`config.mk`:
```
export PLATFORM = ihp-sg13g2
export DESIGN_NAME = vga_sync_decoder
export DESIGN_NICKNAME = d
export VERILOG_FILES = /design/src/rtl/vga_sync_decoder.sv
export SDC_FILE = /design/constraint.sdc
export NUM_CORES = 1
export LEC_CHECK = 0
export ABC_AREA = 1
export BUFFER_PORTS_ARGS = -buffer_cell sg13g2_buf_2
export CAP_MARGIN = 20
export CORE_ASPECT_RATIO = 0.7
export CORE_MARGIN = 25
export CORE_UTILIZATION = 41
export CTS_CLUSTER_SIZE = 5
export DETAILED_ROUTE_END_ITERATION = 10
export SETUP_SLACK_MARGIN = 0.15
export SKIP_CTS_REPAIR_TIMING = 1
export SYNTH_ARGS = -nofsm -noshare
export SYNTH_HDL_FRONTEND = slang
export SYNTH_SLANG_ARGS = --single-unit
export TNS_END_PERCENT = 100
```
`constraint.sdc`:
```
create_clock -name vgaclk -period 1.9 [get_ports vgaclk]
set_input_delay 0.475 -clock vgaclk [delete_from_list [all_inputs] [get_ports vgaclk]]
set_output_delay 0.475 -clock vgaclk [all_outputs]
set_load 0.005 [all_outputs]
```
`src/rtl/vga_sync_decoder.sv`:
```
// vga_sync_decoder
// Receive side of the VGA timing generator. Samples hsync/vsync/blank_b on
// the pixel clock, rebuilds the pixel coordinates, checks line length,
// frame height and blank alignment, and reports lock and sticky errors.
// Every output is registered and describes the input sample taken one
// clock earlier.
module vga_sync_decoder #(
  parameter int HACTIVE = 640,
  parameter int HFP     = 16,
  parameter int HSYNC   = 96,
  parameter int HBP     = 48,
  parameter int VACTIVE = 480,
  parameter int VFP     = 10,
  parameter int VSYNC   = 2,
  parameter int VBP     = 33
) (
  input  logic       vgaclk,
  input  logic       reset,
  input  logic       hsync,
  input  logic       vsync,
  input  logic       blank_b,
  input  logic       clr_err,
  output logic [9:0] x,
  output logic [9:0] y,
  output logic       pixel_valid,
  output logic       line_start,
  output logic       frame_start,
  output logic       locked,
  output logic       h_err,
  output logic       v_err,
  output logic       blank_err
);

  localparam int HTOTAL = HACTIVE + HFP + HSYNC + HBP;
  localparam int VTOTAL = VACTIVE + VFP + VSYNC + VBP;

  localparam logic [9:0] H_LAST  = 10'(HTOTAL - 1);
  localparam logic [9:0] V_LAST  = 10'(VTOTAL - 1);
  localparam logic [9:0] H_LO    = 10'(HSYNC + HBP);
  localparam logic [9:0] H_HI    = 10'(HSYNC + HBP + HACTIVE);
  localparam logic [9:0] V_LO    = 10'(VSYNC + VBP);
  localparam logic [9:0] V_HI    = 10'(VSYNC + VBP + VACTIVE);
  localparam logic [9:0] CNT_MAX = 10'h3ff;

  localparam logic [1:0] ST_SEARCH  = 2'd0;
  localparam logic [1:0] ST_MEASURE = 2'd1;
  localparam logic [1:0] ST_LOCKED  = 2'd2;

  // Sampled inputs and edge detection
  logic       hs_q, vs_q, bl_q;
  logic       hfall, vfall, frame_rst;
  logic       bad_line, bad_frame;

  // Position counters
  logic [9:0] hcnt_q, hcnt_d;
  logic [9:0] vcnt_q, vcnt_d;
  logic       vpend_q, vpend_d;

  // Lock state machine
  logic [1:0] state_q, state_d;

  // Registered outputs
  logic       locked_q, locked_d;
  logic       win_q, win_d;
  logic       pv_q, pv_d;
  logic [9:0] x_q, x_d;
  logic [9:0] y_q, y_d;
  logic       ls_q, fs_q;
  logic       h_err_q, h_err_d;
  logic       v_err_q, v_err_d;
  logic       be_q, be_d;

  function automatic logic in_window(input logic [9:0] h, input logic [9:0] v);
    return (h >= H_LO) && (h < H_HI) && (v >= V_LO) && (v < V_HI);
  endfunction

  // A frame boundary is the first hsync fall at or after a vsync fall; a
  // vsync fall landing on the same clock as the hsync fall counts directly.
  assign hfall     = hs_q & ~hsync;
  assign vfall     = vs_q & ~vsync;
  assign frame_rst = hfall & (vpend_q | vfall);
  assign bad_line  = hfall & (hcnt_q != H_LAST);
  assign bad_frame = frame_rst & (vcnt_q != V_LAST);

  // Next-state for the saturating position counters and the pending-vsync flag
  always_comb begin
    // NOTE: every combinational output gets a default first, so no path
    // leaves it unassigned and no latch is inferred.
    hcnt_d  = (hcnt_q == CNT_MAX) ? hcnt_q : hcnt_q + 10'd1;
    vcnt_d  = vcnt_q;
    vpend_d = vpend_q | vfall;
    if (hfall) begin
      hcnt_d = '0;
      if (frame_rst) begin
        vcnt_d  = '0;
        vpend_d = 1'b0;
      end else if (vcnt_q != CNT_MAX) begin
        vcnt_d = vcnt_q + 10'd1;
      end
    end
  end

  // Lock FSM: align on a frame boundary, measure one frame, then hold lock
  always_comb begin
    state_d = state_q;
    case (state_q)
      ST_SEARCH: begin
        if (frame_rst) state_d = ST_MEASURE;
      end
      ST_MEASURE: begin
        if (bad_line || bad_frame) state_d = ST_SEARCH;
        else if (frame_rst)        state_d = ST_LOCKED;
      end
      ST_LOCKED: begin
        if (bad_line || bad_frame) state_d = ST_SEARCH;
      end
      default: state_d = ST_SEARCH;
    endcase
  end

  // Next values of the registered outputs and the sticky error flags
  always_comb begin
    // locked follows the FSM one clock late, and pixel_valid uses the same
    // term so that pixel_valid == locked && window in every cycle.
    locked_d = (state_q == ST_LOCKED);
    win_d    = in_window(hcnt_d, vcnt_d);
    pv_d     = locked_d & win_d;
    x_d      = pv_d ? hcnt_d - H_LO : '0;
    y_d      = pv_d ? vcnt_d - V_LO : '0;
    // A new error beats a clear arriving on the same clock.
    h_err_d  = ((state_q == ST_LOCKED) & bad_line)  | (h_err_q & ~clr_err);
    v_err_d  = ((state_q == ST_LOCKED) & bad_frame) | (v_err_q & ~clr_err);
    be_d     = (locked_q & (bl_q != win_q))          | (be_q & ~clr_err);
  end

  // Input sampling and position counters
  always_ff @(posedge vgaclk or negedge reset) begin
    if (!reset) begin
      hs_q    <= 1'b1;
      vs_q    <= 1'b1;
      bl_q    <= 1'b0;
      hcnt_q  <= '0;
      vcnt_q  <= '0;
      vpend_q <= 1'b0;
    end else begin
      // NOTE: sequential state uses non-blocking assignment so every
      // register sees the pre-edge value of every other register.
      hs_q    <= hsync;
      vs_q    <= vsync;
      bl_q    <= blank_b;
      hcnt_q  <= hcnt_d;
      vcnt_q  <= vcnt_d;
      vpend_q <= vpend_d;
    end
  end

  // Lock FSM state register
  always_ff @(posedge vgaclk or negedge reset) begin
    if (!reset) state_q <= ST_SEARCH;
    else        state_q <= state_d;
  end

  // Output and error-flag registers
  always_ff @(posedge vgaclk or negedge reset) begin
    if (!reset) begin
      locked_q <= 1'b0;
      win_q    <= 1'b0;
      pv_q     <= 1'b0;
      x_q      <= '0;
      y_q      <= '0;
      ls_q     <= 1'b0;
      fs_q     <= 1'b0;
      h_err_q  <= 1'b0;
      v_err_q  <= 1'b0;
      be_q     <= 1'b0;
    end else begin
      locked_q <= locked_d;
      win_q    <= win_d;
      pv_q     <= pv_d;
      x_q      <= x_d;
      y_q      <= y_d;
      ls_q     <= hfall;
      fs_q     <= frame_rst;
      h_err_q  <= h_err_d;
      v_err_q  <= v_err_d;
      be_q     <= be_d;
    end
  end

  assign x           = x_q;
  assign y           = y_q;
  assign pixel_valid = pv_q;
  assign line_start  = ls_q;
  assign frame_start = fs_q;
  assign locked      = locked_q;
  assign h_err       = h_err_q;
  assign v_err       = v_err_q;
  assign blank_err   = be_q;

endmodule

```
==> summary.md, run 1 <==
| Metric | Value |
|---|---|
| Outcome | `finished clean` |
| Fin crit period | `around 1.8 ns` |
| Part of the cycle the worst path needs | `a little over nine tenths` |
| Tapcell count | `0` |
| Max Cap Violations | `0` |
| CP max stage cell | `dfrbpq_2` |
| CTS sink count | `53` |
| HP Class | `register to register` |
| Syn_nets | `274` |
| P_leak | `around 330 nW` |
| CTS tree | `built` |
| Area grow syn2layout | `21.33%` |
| Post-DP HPWL | `~6.0 mm` |
| Crit path max fanout | `5` |
| Largest stage delay, worst path | `about 0.21 ns` |
| Commonest non-fill, non-tap cell in the layout | `buf_1` |
| Final hold violations | `0` |
| Number of global-route vias before repair | `~2000` |
| Remaining DRCs | `0` |
| Clock Skews | `approximately 0.0084 ns` |
| Layout Utilization | `52.51%` |
| Total clock buffers created by CTS | `9` |
| Antenna fix cells | `0` |
| Metal2 Usage GRT | `roughly 10%` |
| Synthesized cell area | `around 4500 µm²` |
| Critical path, cell by cell | `nand2_2 > nor2_2 > nand3_1 > buf_4 > nor2_1 > nand2_2 > nand2_1 > nand2_1 > a22oi_1 > inv_2 > buf_1 > nor4_2 > a21oi_2 > nand3_1 > buf_4 > buf_4 > nor2_2` |
| Worst path arrival time | `roughly 1.9 ns` |
| Final GP Congestion | `0.5011` |
| Yosys top cell by area | `dfrbpq_1` |
| Ranking of synthesized cells by area | `dfrbpq_1, nand2_1, inv_1, a21oi_1, xnor2_1` |
| DIE WIDTH | `about 170 µm` |
| Per-cell routed wire length | `between 20 and 25 µm` |
| Total GRT Usage | `between 4 and 5%` |
| Final setup viols | `0` |
| Startpoint Class | `register` |
| Clk buf depth | `2` |
| Smallest hold slack | `0.2488 ns` |
| H-Tree Level Count | `3` |
| WS Path Type | `register to register` |
| Total gr overflow | `0` |
| I/O Buffers | `31` |
| Initial antenna violation count | `0` |
| Clk root buf | `buf_4` |
| FF+latch count, synth | `53` |
| DP Cell Count | `between 300 and 400` |
| RSZ-0062 raised after global routing | `true` |
| Most common cell on crit path | `buf_4` |
| Die span in y | `approximately 140 µm` |
| Relative slew slack | `about nine tenths` |
| GR Util Metal4 | `0%` |
| Drt first-iter violations | `77` |
| Fmax achieved | `between 0.5 and 0.6 GHz` |
| Power Density | `about 410 nW/µm²` |
| Distinct cells, synth | `26` |
| Worst slew pin tran | `approximately 0.26 ns` |
| Seq/Total Area, Yosys | `58.03%` |
| IO Pins | `33` |
| Global routing's busiest layer | `Metal2` |
| Finished Layout Cells | `approximately 370` |
| Core Box Area | `around 10000 µm²` |
| DRT Pass-1 Iters | `4` |
| Effective utilization at floorplan | `approximately 43%` |
| Final wirelength | `about 7.6 mm` |
| Std cell rows | `22` |
| Global-route wire length before repair | `approximately 12 mm` |
| Vias | `1971` |
| Largest net degree at the start of global routing | `9` |
| Yosys warns | `1` |
| Synth top area share | `between 50% and 60%` |
| Nets@finish | `between 300 and 400` |
| Syn avg cell area | `16.70 µm²` |
| Pins Over Slew Limit | `0` |
| Worst-Skew Late Latency | `approximately 0.24 ns` |
| Design area | `~5400 µm²` |
| Metal3 Usage GRT | `roughly 8%` |
| Most frequent cells in the layout | `buf_1, dfrbpq_1, nand2_1` |
| Die ar. | `around 24000 µm²` |
| Worst VDD drop | `between 4 and 5 mV` |
| Crit. End Element | `register` |
| Placement Cell Area | `roughly 5100 µm²` |
| Antenna-violating nets left | `0` |
| Share of cells above drive strength 1 | `26.83%` |
| Vias per std cell | `around 5.3` |
| Reg clk slew, reported paths | `about 0.050 ns` |
| Max-fanout violation count | `0` |
| Critical Path RT | `approximately 2 ns` |
| Cells after synthesis | `between 200 and 300` |
[flip-flops by register name, summed over array words and instances (netlist names)]
register and flops:
hcnt_q 10, vcnt_q 10, x 10, y 9
state_q 2, bl_q 1, blank_err 1, frame_start 1
h_err 1, hs_q 1, line_start 1, locked 1
pixel_valid 1, v_err 1, vpend_q 1, vs_q 1
win_q 1
[synthesized netlist by cell type (all sizes together)]
| library cell | number |
|---|---|
| nand3 | 12 |
| dfrbpq | 53 |
| nand2b | 5 |
| a22oi | 5 |
| a21oi | 18 |
| and2 | 1 |
| nor4 | 1 |
| buf | 7 |
| nor2b | 12 |
| xor2 | 1 |
| nor2 | 24 |
| nand3b | 1 |
| nor3 | 5 |
| xnor2 | 10 |
| or2 | 1 |
| inv | 38 |
| nand4 | 3 |
| o21ai | 11 |
| tielo | 1 |
| nand2 | 59 |
[through the flow]
stage	setup TNS (ns)	power [mW]	setup slack (ns)
after global placement	0	1.801	0.03003
after floorplan	0	1.733	0.1709
after detailed placement	0	1.802	0.01994
final	0	2.202	0.1010
after global routing	-0.4589	2.281	-0.04319
after CTS	0	2.204	0.03463
[path summary, 6_finish.rpt]
| check | from | endpoint | slack, ns | cells past startpoint |
|---|---|---|---|---|
| max reg2reg | vcnt_q[2] | y[6] | 0.10 | 17 |
| min reg2reg | state_q[1] | state_q[0] | 0.25 | 1 |
| max in group asynchronous | reset | state_q[1] | 1.00 | 3 |
| min | state_q[1] | state_q[0] | 0.25 | 1 |
| min in group asynchronous | reset | y[2] | 0.44 | 1 |
| max | vcnt_q[2] | y[6] | 0.10 | 17 |
[power by group]
group	switching, mW	total (mW)	internal (mW)
clock network	0.230	0.409	0.179
registers	0.0186	1.60	1.58
logic	0.100	0.196	0.0961
[kinds of logic after synthesis]
logic type / count (synthesis) / synth area share (%)
compound gates: 34 / 7.093
xor+xnor: 11 / 3.569
buf+inv: 45 / 6.286
flops: 53 / 58.03
other cells: 1 / 0.1622
simple gates: 124 / 24.86
[critical path: cells and delay by family, from the launching register on]
family	cells	cell delay, ns
AND/OR/NAND/NOR	10	0.72
buffers and inverters	5	0.50
AO/OA/AOI/OAI	2	0.26
flip-flops	1	0.21
[area by class of cell]
class | instances | area, µm²
tie | 1 | 7.258
fill | 618 | 4910
clock buffer | 9 | 130.6
clock inverter | 3 | 16.33
sequential | 53 | 2607
multi-input combinational | 169 | 1628
inverter | 38 | 210.5
timing repair buffer | 96 | 829.2
[metal layers]
layer   part of all wire, %  wire length, µm
Metal2                   52             3965
Metal3                   47             3609
Metal4                 0.55               42
Metal5                 0.22               17
(Power assumes the default switching activity.)
==> inputs of run 2 (changes only) <==
RECOVER_POWER = 100   (was not set)
==> summary.md, run 2 (same netlist as run 1, synthesis figures left out) <==
| Metric | Value |
|---|---|
| Dpl ws | `between 0.015 and 0.02 ns` |
| Largest stage delay, worst path | `0.21 ns` |
| Global-route wire length before repair | `between 10 and 15 mm` |
| Most common cell on crit path | `buf_4` |
| IO Pins | `33` |
| Final worst-path setup slack | `0.1053 ns` |
| Total gr overflow | `0` |
| Power Density | `approximately 410 nW/µm²` |
| Largest net degree at the start of global routing | `9` |
| Max Cap Violations | `0` |
| Worst slew pin tran | `between 0.2 and 0.25 ns` |
| Final setup viols | `0` |
| FF-to-FF Start | `vcnt_q[2]` |
| HP Class | `register to register` |
| CTS sink count | `53` |
| DRT Pass-1 Iters | `4` |
| RR Endpoint | `y[6]` |
| Final GP Congestion | `around 0.50` |
| Per-cell routed wire length | `20.60 µm` |
| Remaining DRCs | `0` |
| Commonest non-fill, non-tap cell in the layout | `buf_1` |
| Worst-Skew Late Latency | `approximately 0.24 ns` |
| Outcome | `finished clean` |
| Antenna fix cells | `0` |
| Metal3 WL | `3.611 mm` |
| Area grow syn2layout | `20.15%` |
| Drt first-iter violations | `approximately 80` |
| Die span in y | `between 100 and 150 µm` |
| Crit-path leading delay family | `simple AND/OR/NAND/NOR gates` |
| Vias per std cell | `5.350` |
| Part of the cycle the worst path needs | `a little over nine tenths` |
| Max-fanout violation count | `0` |
| Clk buf depth | `2` |
| Fmax achieved | `around 0.56 GHz` |
| Reg clk slew, reported paths | `about 0.050 ns` |
| Fin crit period | `1.795 ns` |
| Worst VDD drop | `4.250 mV` |
| Vias | `just under 2000` |
| Reg-to-reg slack, setup | `~0.11 ns` |
| Die ar. | `around 24000 µm²` |
| Pins Over Slew Limit | `0` |
| Initial antenna violation count | `0` |
| Smallest hold slack | `0.2481 ns` |
| H-Tree Level Count | `3` |
| P_leak | `~330 nW` |
| CTS tree | `built` |
| Post-DP HPWL | `approximately 6 mm` |
| DIE WIDTH | `approximately 170 µm` |
| Worst Hold Launch | `state_q[1]` |
| Clk root buf | `buf_4` |
| Placement Cell Area | `5144 µm²` |
| Critical Path RT | `between 2 and 2.5 ns` |
| Crit path max fanout | `5` |
| Std cell rows | `22` |
| Final wirelength | `7.600 mm` |
| Antenna-violating nets left | `0` |
| Design area | `around 5400 µm²` |
| Clock Skews | `0.007995 ns` |
| Startpoint Class | `register` |
| Effective utilization at floorplan | `around 43%` |
| Hold Path Cell Cnt | `1` |
| Bufs and invs on worst path | `5` |
| Most frequent cells in the layout | `buf_1, dfrbpq_1, nand2_1` |
| Number of global-route vias before repair | `2061` |
| DRT Metal2 WL | `3.879 mm` |
| Final hold violations | `0` |
| CP max stage cell | `dfrbpq_2` |
| Metal4 wire len | `109 µm` |
| Worst path arrival time | `about 1.9 ns` |
| Nets@finish | `between 300 and 400` |
| Fill cells | `roughly 630` |
| Crit. End Element | `register` |
| Total GRT Usage | `~4.4%` |
| Tapcell count | `0` |
| Share of cells above drive strength 1 | `between 10% and 20%` |
| Total clock buffers created by CTS | `9` |
| RSZ-0062 raised after global routing | `true` |
| Worst Hold Endpoint | `state_q[0]` |
| Critical path, cell by cell | `nand2_2 > nor2_2 > nand3_1 > buf_4 > nor2_1 > nand2_2 > nand2_1 > nand2_1 > a22oi_1 > inv_2 > buf_1 > nor4_2 > a21oi_2 > nand3_1 > buf_4 > buf_4 > nor2_2` |
| WS Path Type | `register to register` |
| Relative slew slack | `between 90% and 100%` |
| R2r worst-path depth | `17` |
| Core Box Area | `slightly above 10000 µm²` |
| I/O Buffers | `31` |
run 2: changes by cell type in the layout (fill, tap and decap cells not counted):
cell	change
buf_2	-29
buf_1	+29
run 2: power breakdown:
group	switching, mW	internal [mW]	total (mW)
combinational	0.0997	0.0943	0.194
sequential	0.0185	1.58	1.60
clock	0.229	0.179	0.408
total	0.347	1.85	2.20
run 2: worst max path at each step:
stage,cells after the start,from,to,slack [ns]
4_1_cts,18,hcnt_q[1],y[3],0.03
3_3_place_gp,17,vsync,x[8],0.03
3_5_place_dp,16,vsync,y[6],0.02
2_1_floorplan,11,hsync,x[4],0.17
5_1_grt,17,vcnt_q[0],y[6],-0.04
6_report,17,vcnt_q[2],y[6],0.11
run 2: routing by layer:
layer | up-vias | track usage, % | share of wire (%)
Metal5 | - | 0 | 0
Metal4 | 0 | 0 | 1.4
Metal3 | 21 | 7.865 | 48
Metal2 | 868 | 10.08 | 51
Metal1 | 1085 | - | -
run 2: final cells by class:
| cell class | count | area [µm²] | area share [%] |
|---|---|---|---|
| multi-input combinational | 169 | 1628 | 30.27 |
| sequential | 53 | 2607 | 48.50 |
| timing repair buffer | 96 | 776.6 | 14.44 |
| tie | 1 | 7.258 | 0.1350 |
| clock inverter | 3 | 16.33 | 0.3037 |
| inverter | 38 | 210.5 | 3.915 |
| clock buffer | 9 | 130.6 | 2.430 |
run 2: metrics by stage:
step / std cells / utilization [%] / TNS [ns] / total power [mW]
floorplan: 268 / - / 0 / 1.733
global placement: 346 / 49.75 / 0 / 1.801
detailed placement: 346 / 49.75 / 0 / 1.802
CTS: 358 / 51.18 / 0 / 2.204
global route: 369 / 52.00 / -0.4589 / 2.279
finish: 369 / 52.00 / 0 / 2.200
==> inputs of run 3 (changes only) <==
CORE_ASPECT_RATIO = 1.1   (was 0.7)
==> summary.md, run 3 (same netlist as run 1, synthesis figures left out) <==
| Metric | Value |
|---|---|
| Max Cap Violations | `0` |
| Dpl ws | `-0.03795 ns` |
| Register area | `about 2600 µm²` |
| Max-fanout violation count | `0` |
| Clock Skews | `0.005821 ns` |
| Clk root buf | `buf_4` |
| Total gr overflow | `0` |
| Share of cells above drive strength 1 | `17.75%` |
| Total clock buffers created by CTS | `9` |
| Worst path arrival time | `approximately 1.9 ns` |
| Crit. End Element | `register` |
| Vias per std cell | `5.318` |
| Pins Over Slew Limit | `0` |
| Antenna-violating nets left | `0` |
| Total GRT Usage | `4.287%` |
| Clk buf depth | `2` |
| Worst slew pin tran | `between 0.2 and 0.25 ns` |
| Placement Cell Area | `slightly below 5000 µm²` |
| Per-cell routed wire length | `20.66 µm` |
| Global-route wire length before repair | `approximately 11 mm` |
| Outcome | `finished clean` |
| Startpoint Class | `register` |
| Clk pwr share | `18.7%` |
| Reg clk slew, reported paths | `0.05 ns` |
| Final worst-path setup slack | `0.09390 ns` |
| Die span in y | `159.6 µm` |
| Reg power frac | `between 70% and 80%` |
| Antenna fix cells | `0` |
| Vias | `approximately 1900` |
| Sw Pwr | `0.3440 mW` |
| Initial antenna violation count | `0` |
| Power Density | `between 400 and 500 nW/µm²` |
| H-Tree Level Count | `3` |
| Power, Total | `between 2 and 2.5 mW` |
| Fill cells | `623` |
| Design area | `approximately 5200 µm²` |
| Area grow syn2layout | `16.99%` |
| Fmax achieved | `0.5537 GHz` |
| Nets@finish | `360` |
| Remaining DRCs | `0` |
| Crit path max fanout | `4` |
| CTS tree | `built` |
| Relative slew slack | `about nine tenths` |
| Final GP Congestion | `around 0.5` |
| Worst VDD drop | `between 3 and 4 mV` |
| Tapcell count | `0` |
| Std cell rows | `28` |
| CTS sink count | `53` |
| DRT Pass-1 Iters | `4` |
| Final wirelength | `7.333 mm` |
| Internal | `roughly 1.8 mW` |
| Core Box Area | `~10000 µm²` |
| Die ar. | `roughly 24000 µm²` |
| Post-DP HPWL | `approximately 5.5 mm` |
| Effective utilization at floorplan | `42.75%` |
| IO Pins | `33` |
| WS Path Type | `register to register` |
| Multi-input gate area | `approximately 1600 µm²` |
| Logic pwr share | `under 10%` |
| Fin crit period | `between 1.5 and 2 ns` |
| Number of global-route vias before repair | `about 1900` |
| Final setup viols | `0` |
| I/O Buffers | `31` |
| Part of the cycle the worst path needs | `between 90% and 100%` |
| DIE WIDTH | `about 150 µm` |
| Most frequent cells in the layout | `buf_1, dfrbpq_1, nand2_1` |
| HP Class | `register to register` |
| Worst-Skew Late Latency | `~0.24 ns` |
| Largest net degree at the start of global routing | `9` |
| Final hold violations | `0` |
| Sw Share | `between 15 and 20%` |
| Critical Path RT | `2.02 ns` |
| Commonest non-fill, non-tap cell in the layout | `buf_1` |
| RSZ-0062 raised after global routing | `true` |
| P_leak | `approximately 350 nW` |
| Drt first-iter violations | `between 100 and 150` |
-- run 3: power groups by stage --
| stage | sequential, mW | combinational (mW) | clock (mW) |
|---|---|---|---|
| 3_3_place_gp | 1.61 | 0.177 | 0 |
| 3_5_place_dp | 1.62 | 0.178 | 0 |
| 5_1_grt | 1.60 | 0.201 | 0.465 |
| 6_report | 1.60 | 0.181 | 0.409 |
| 2_1_floorplan | 1.61 | 0.121 | 0 |
| 4_1_cts | 1.59 | 0.180 | 0.427 |
-- run 3: final cells by class --
type                            count  area share (%)
Sequential cell                    53           49.77
Inverter                           38           3.986
Multi-Input combinational cell    169           30.88
Clock inverter                      3          0.3120
Clock buffer                        9           2.496
Timing Repair Buffer               82           12.41
Tie cell                            1          0.1386
-- run 3: final timing paths --
check	startpoint	end	slack, ns	cells after the start
setup / recovery	hcnt_q[0]	x[8]	0.09	16
hold / removal	state_q[1]	state_q[0]	0.27	1
setup reg to reg	hcnt_q[0]	x[8]	0.09	16
hold reg to reg	state_q[1]	state_q[0]	0.27	1
max in group asynchronous	reset	vcnt_q[4]	0.83	3
min in group asynchronous	reset	hcnt_q[2]	0.56	1
-- run 3: through the flow --
step                hold slack, ns  util [%]  setup TNS, ns  std cells
floorplan                   0.2310         -              0        268
global placement            0.2404     47.36              0        327
detailed placement          0.2542     47.36        -0.4328        327
CTS                         0.2708     48.77        -0.6098        339
global route                0.2826     50.02        -0.8696        355
finish                      0.2735     50.02              0        355
-- run 3: routing by layer --
metal | wire, µm | GRT usage [%] | share of wire, % | vias up
Metal5 | 0 | 0 | 0 | -
Metal4 | 135 | 0 | 1.8 | 0
Metal3 | 3083 | 6.646 | 42 | 33
Metal2 | 4115 | 10.92 | 56 | 796
Metal1 | - | - | - | 1059
-- run 3: critical path, stage by stage, from the launching register on --
cell and delay [ns]:
dfrbpq_2 0.21, nand3_1 0.12, nor2_2 0.09, nand2_2 0.09, nor3_2 0.16, nand3_1 0.19, nand2_1 0.08, nand2_2 0.05
nand3_1 0.08, nand2_2 0.06, nand3b_1 0.06, nand2_1 0.08, a21oi_2 0.08, nand3_1 0.09, buf_4 0.10, buf_2 0.10
nor2_2 0.05
